### config.mk
export PLATFORM = ihp-sg13g2
export DESIGN_NAME = exhaustive_pattern_gen
export DESIGN_NICKNAME = d
export VERILOG_FILES = /design/src/rtl/exhaustive_pattern_gen.sv
export SDC_FILE = /design/constraint.sdc
export NUM_CORES = 1
export LEC_CHECK = 0
export ABC_CLOCK_PERIOD_IN_PS = 1030
export BUFFER_PORTS_ARGS = -buffer_cell sg13g2_buf_4
export CAP_MARGIN = 15
export CORE_AREA = 18 18 81 84
export CTS_BUF_LIST = sg13g2_buf_16
export DETAILED_ROUTE_END_ITERATION = 8
export DIE_AREA = 0 0 99 102
export HOLD_SLACK_MARGIN = 0.06
export PLACE_DENSITY = 0.7
export SYNTH_ARGS = -nofsm -noshare
export SYNTH_HDL_FRONTEND = slang
export SYNTH_SLANG_ARGS = --single-unit
### constraint.sdc
create_clock -name clk -period 1.03 [get_ports clk]
set_input_delay 0.103 -clock clk [delete_from_list [all_inputs] [get_ports clk]]
set_output_delay 0.103 -clock clk [all_outputs]
set_load 0.02 [all_outputs]
### src/rtl/exhaustive_pattern_gen.sv
// exhaustive_pattern_gen: steps an IN_W-bit pattern through all 2^IN_W codes,
// holding each code for DWELL cycles and strobing sample_stb on the last dwell
// cycle of every code. busy/done track the run.
// Optional signature compaction of obs is enabled by defining PAT_GEN_MISR_EN.
module exhaustive_pattern_gen #(
    parameter int unsigned       IN_W     = 3,
    parameter int unsigned       OUT_W    = 2,
    parameter int unsigned       DWELL    = 100,
    parameter int unsigned       SIG_W    = 8,
    parameter logic [SIG_W-1:0]  SIG_POLY = 8'h1D
) (
    input  logic             clk,
    input  logic             rst,
    input  logic             start,
    input  logic             hold,
    output logic [IN_W-1:0]  pat,
    input  logic [OUT_W-1:0] obs,
    output logic             sample_stb,
    output logic             busy,
    output logic             done,
    output logic [SIG_W-1:0] sig
);

    localparam int unsigned     CW   = (DWELL > 1) ? $clog2(DWELL) : 1;
    localparam logic [CW-1:0]   LAST = CW'(DWELL - 1);

    typedef enum logic [1:0] {
        S_IDLE,
        S_RUN,
        S_DONE
    } state_t;

    state_t           state_q, state_d;
    logic [IN_W-1:0]  pat_q,   pat_d;
    logic [CW-1:0]    cnt_q,   cnt_d;
    logic             stb_q,   stb_d;
    logic [SIG_W-1:0] sig_q,   sig_d;
    logic [SIG_W-1:0] misr_next;

`ifdef PAT_GEN_MISR_EN
    // Signature step: shift left with polynomial feedback, fold in obs.
    assign misr_next = {sig_q[SIG_W-2:0], 1'b0}
                     ^ (sig_q[SIG_W-1] ? SIG_POLY : '0)
                     ^ SIG_W'(obs);
`else
    logic unused_misr;
    assign unused_misr = ^{obs, SIG_POLY};
    assign misr_next   = '0;
`endif

    // Next-state: start handling, dwell counting, pattern advance and end of run.
    always_comb begin
        state_d = state_q;
        pat_d   = pat_q;
        cnt_d   = cnt_q;
        sig_d   = sig_q;
        unique case (state_q)
            S_IDLE, S_DONE: begin
                if (start) begin
                    state_d = S_RUN;
                    pat_d   = '0;
                    cnt_d   = '0;
                    sig_d   = '0;
                end
            end
            S_RUN: begin
                if (!hold) begin
                    if (cnt_q == LAST) begin
                        sig_d = misr_next;
                        cnt_d = '0;
                        pat_d = pat_q + 1'b1;
                        if (pat_q == '1) begin
                            state_d = S_DONE;
                        end
                    end else begin
                        cnt_d = cnt_q + 1'b1;
                    end
                end
            end
            default: state_d = S_IDLE;
        endcase
        // Strobe is precomputed one cycle ahead so it comes straight from a flop.
        stb_d = (state_d == S_RUN) && (cnt_d == LAST);
    end

    // State and datapath registers with synchronous reset.
    always_ff @(posedge clk) begin
        if (rst) begin
            state_q <= S_IDLE;
            pat_q   <= '0;
            cnt_q   <= '0;
            stb_q   <= 1'b0;
            sig_q   <= '0;
        end else begin
            state_q <= state_d;
            pat_q   <= pat_d;
            cnt_q   <= cnt_d;
            stb_q   <= stb_d;
            sig_q   <= sig_d;
        end
    end

    // The registered strobe is masked while hold pauses the sequencer.
    assign sample_stb = stb_q & ~hold;
    assign busy       = (state_q == S_RUN);
    assign done       = (state_q == S_DONE);
    assign pat        = pat_q;
    assign sig        = sig_q;

endmodule
### Word-level counts from Yosys, hierarchy flattened

Index checks and enable logic that the tools add are counted.

| word-level totals | value |
|---|---|
| bits in registers | 21 |
| input bits | 6 |

| operators by class | value |
|---|---|
| add/subtract/negate cells | 2 |
| eq/ne operators | 9 |
| mux-type cells | 17 |
| bitwise gates (word level) | 2 |
| reductions and logical operators | 5 |

Operators with widths:

| cell | number |
|---|---|
| $mux 8 | 3 |
| $mux 7 | 3 |
| $pmux 8 s2 | 1 |
| $eq 7x7->1 const B | 2 |
| $pmux 7 s2 | 1 |
| $mux 3 | 3 |
| $mux 2 | 4 |
| $add 7x1->7 const B | 1 |
| $pmux 3 s2 | 1 |
| $eq 2x1->1 const B | 2 |
| $ne 2x2->1 const B | 2 |
| $pmux 2 s2 | 1 |
| $reduce_and 4->1 | 1 |
| $add 3x1->3 const B | 1 |
| $eq 3x3->1 const B | 1 |
| $eq 2x2->1 const B | 1 |
| $logic_not 2->1 | 1 |
| $ne 2x1->1 const B | 1 |
| $reduce_bool 2->1 | 1 |
| $reduce_or 2->1 | 1 |
| $and 1x1->1 | 1 |
| $logic_and 1x1->1 | 1 |
| $not 1->1 | 1 |

### Logic depth before layout (Yosys ltp)

| logic depth | value |
|---|---|
| depth in word-level cells | 7 |
| gate-level depth with buffers | 7 |

### Worst setup path before layout

OpenSTA, ideal clock, no wires.

| timing | value |
|---|---|
| path type | reg-to-reg |
| start point | register cnt_q[0] |
| end point | register stb_q |
| library setup time | 0.120 ns |
| data arrival time | 0.826 ns |
| data required time | 0.910 ns |
| setup slack | 0.084 ns |
| stages on the path, launching flop included | 7 |
| path buffers | 1 |
| cell sequence | dfrbpq_1 -> nand3b_1 -> buf_4 -> nor4_2 -> nand2_2 -> nand2_1 -> and4_1 |

| between the ends | value |
|---|---|
| longest elaborated chain between the ends | 6 |
| elaborated cells on any way between the ends | 12 |
| those cells by class | 1 x add/sub; 3 x eq/ne; 7 x mux; 1 x reduce/logical |

Ends and longest elaborated chain:

| element | RTL line | RTL |
|---|---|---|
| from (decl) | 35 | `logic [CW-1:0] cnt_q, cnt_d;` |
| from (signal assigned) | 97 | `cnt_q <= cnt_d;` |
| $add 7x1->7 or $eq 7x7->1 (tied branches) | 76, 68 |  |
| $mux 7 or $mux 2 (tied branches) | 68 | `if (cnt_q == LAST) begin` |
| $mux 7 or $mux 2 (tied branches) | 67 | `if (!hold) begin` |
| $pmux 7 s2 or $pmux 2 s2 (tied branches) | 57 | `unique case (state_q)` |
| $eq 7x7->1 or $eq 2x1->1 (tied branches) | 83 | `stb_d = (state_d == S_RUN) && (cnt_d == LAST);` |
| $logic_and 1x1->1 * | 83 |  |
| to (signal assigned) | 98 | `stb_q <= stb_d;` |
| to (decl) | 36 | `logic stb_q, stb_d;` |

Mark *: on every way between the ends. The rest lies on a longest branch, timed or not.
A chain may end at the register's enable or synchronous reset.

### Worst setup path after layout

| timing | value |
|---|---|
| start point | register cnt_q[2] |
| end point | register pat_q[0], in the netlist pat[0] |

| between the ends | value |
|---|---|
| longest elaborated chain between the ends | 3 |

Ends and longest elaborated chain:

| element | RTL line | RTL |
|---|---|---|
| $eq 7x7->1 | 68 |  |
| $ne 2x1->1 (no source line) | - |  |
| $reduce_and 4->1 (no source line) | - |  |
| to (signal assigned) | 96 | `pat_q <= pat_d;` |
| to (decl) | 34 | `logic [IN_W-1:0] pat_q, pat_d;` |

No other way between the ends.

==> results.json <==
{
  "fin_nets": 145,
  "dr.pass1.iters": 4,
  "core_region_area_sq_um": 4010,
  "netlist_area_sq_um": 1480,
  "power_density_nw_per_um2": 697,
  "final_cell_mix": "tiehi (13), buf_1 (13), dfrbpq_1 (11), buf_4 (11), a21oi_1 (9)",
  "gp_congestion": 0.527,
  "worstPathArrival_ns": 0.98,
  "start_kind": "flop",
  "die_area_sq_um": 10100,
  "cts_tree": "done",
  "wl_per_cell_um": 19.3,
  "nWellTaps": 0,
  "start_util": 0.368,
  "end_kind": "flop",
  "drt_iter0_markers": 45,
  "drive_gt1_frac": 0.196,
  "yosys_most_used_dff": "dfrbpq_1",
  "track_usage": 0.0397,
  "wl_metal2_mm": 1.38,
  "min_path_cells": 2,
  "r2r_cells": 7,
  "grt_pass1_vias": 757,
  "min-delay-path-class": "input pin to flop",
  "setup_viol": 0,
  "cp_max_fo": 4,
  "die_h_um": 102,
  "p_leak_nw": 136,
  "post-synth-top-area-cell": "dfrbpq_1",
  "routed-wl-metal3_mm": 1.19,
  "metal4_length_um": 87,
  "synthTopCellsByArea": "dfrbpq_1 (43%), a21oi_1 (6.2%), buf_1 (4.4%)",
  "overflow": 0,
  "final_max_slew_viol_count": 0,
  "status": "complete, no violations",
  "path_class": "flop to flop",
  "h-tree-depth": 1,
  "placedCellCount": 132,
  "cts-root-buf": "buf_16",
  "clock_path_buffers": 2,
  "area_growth_pct": 31.6,
  "finalHoldViolations": 0,
  "numCtsBuffers": 3,
  "clock_latency_ns": 0.12,
  "grt_max_degree": 9,
  "cap_violations": 0,
  "path_clk_slew_ns": 0.02,
  "grt_pass1_wl_mm": 4.41,
  "dr_total_vias": 751,
  "stdcell_count": 138,
  "numPortBuffers": 9,
  "ir_drop_mv": 4.35,
  "drc": 0,
  "antenna_left": 0,
  "finalClockSkew_ns": 0.00102,
  "rsz0062_at_grt": "true",
  "yosysSeqAreaShare": 0.432,
  "fin_hold_ws_ns": 0.133,
  "fin_crit_sh": 0.960,
  "drv_fanout": 0,
  "die_x_um": 99,
  "ys_ff_latch": 13,
  "wl_mm": 2.66,
  "worst_pin_slew_ns": 0.188,
  "synth_warnings": 1,
  "period_needed_ns": 0.989,
  "worstPathRequired_ns": 1.02,
  "insertedDiodeCount": 0,
  "clkSinkCount": 13,
  "fmax_mhz": 1010,
  "synthCells": 100,
  "io_pins": 20,
  "antenna_found_initial": 0,
  "synth_top_area_share": 0.432,
  "dp_hpwl_mm": 2.08,
  "viasPerCell": 5.44,
  "row_count": 17,
  "netlist-cell-type-count": 31,
  "slew_headroom": 0.925,
  "avgSynthCellArea_sq_um": 14.8
}
==> report_power, final <==
part	switching, W	internal, W
Combinational	0.0000547	0.0000300
Clock	0.000149	0.000427
Sequential	0.00000142	0.000691
Total	0.000205	0.00115
==> synth_stat cells, drive strengths merged, types with 2 or more instances <==
cell	count
dfrbpq	13
a21oi	11
buf	11
nand2	8
nor2	6
nor2b	6
nor3	6
inv	5
o21ai	5
nand2b	4
nand3	4
nand3b	3
nor4	3
or2	3
or3	2
xnor2	2
==> flip-flops by register name (all words and copies together) (netlist names) <==
register,flops
cnt_q,7
pat,3
state_q,2
stb_q,1
==> final timing paths <==
check / slack (ns) / startpoint / to
worst max-delay path: 0.04 / cnt_q[2] / pat[0]
worst min register to register: 0.32 / cnt_q[6] / cnt_q[6]
worst max register to register: 0.04 / cnt_q[2] / pat[0]
worst min-delay path: 0.13 / rst / cnt_q[6]
==> cell families after synthesis <==
logic type,after synthesis,share of synthesized area
AND/OR/NAND/NOR,48,0.327
flip-flops,13,0.432
XOR/XNOR,3,0.0295
other,2,0.00984
AO/OA/AOI/OAI,18,0.118
buffers and inverters,16,0.0836
==> through the flow <==
stage / power, W / area [sq um] / TNS [ns] / setup WS (ns) / util
2_1_floorplan: 0.000756 / 1610 / 0 / 0.0839 / -
3_3_place_gp: 0.000777 / 1770 / 0 / 0.0394 / 0.442
3_5_place_dp: 0.000778 / 1770 / 0 / 0.0363 / 0.442
4_1_cts: 0.00136 / 1910 / 0 / 0.0211 / 0.477
5_1_grt: 0.00140 / 1940 / -0.0671 / -0.0233 / 0.484
6_report: 0.00135 / 1940 / 0 / 0.0408 / 0.484
==> routing by layer <==
layer	GRT usage	part of all wire
Metal2	0.100	0.52
Metal3	0.0609	0.45
Metal4	0.00188	0.033
Metal5	0	0
==> cell type report <==
class                      count  area (sq um)
fill                         254          2070
clock buffer                   3           136
inverter                       5          29.0
tie                           21           152
timing repair buffer          26           272
sequential                    13           640
clock inverter                 1          5.44
multi-input combinational     69           706
==> worst max-delay path, stage by stage (launching register included) <==
cell      delay (ns)
dfrbpq_2        0.18
nand2b_2        0.11
nor4_2          0.13
buf_2           0.13
nand2_2         0.07
buf_1           0.08
or2_1           0.10
a21oi_1         0.07
==> timing repair <==
| action | 4_1_cts | 5_1_grt |
|---|---|---|
| setup endpoints to repair | 0 | 7 |
| hold buffers | 0 | 0 |
| resized for setup | 0 | 4 |
| setup buffers | 0 | 2 |
Power figures use the tool's default switching activity.
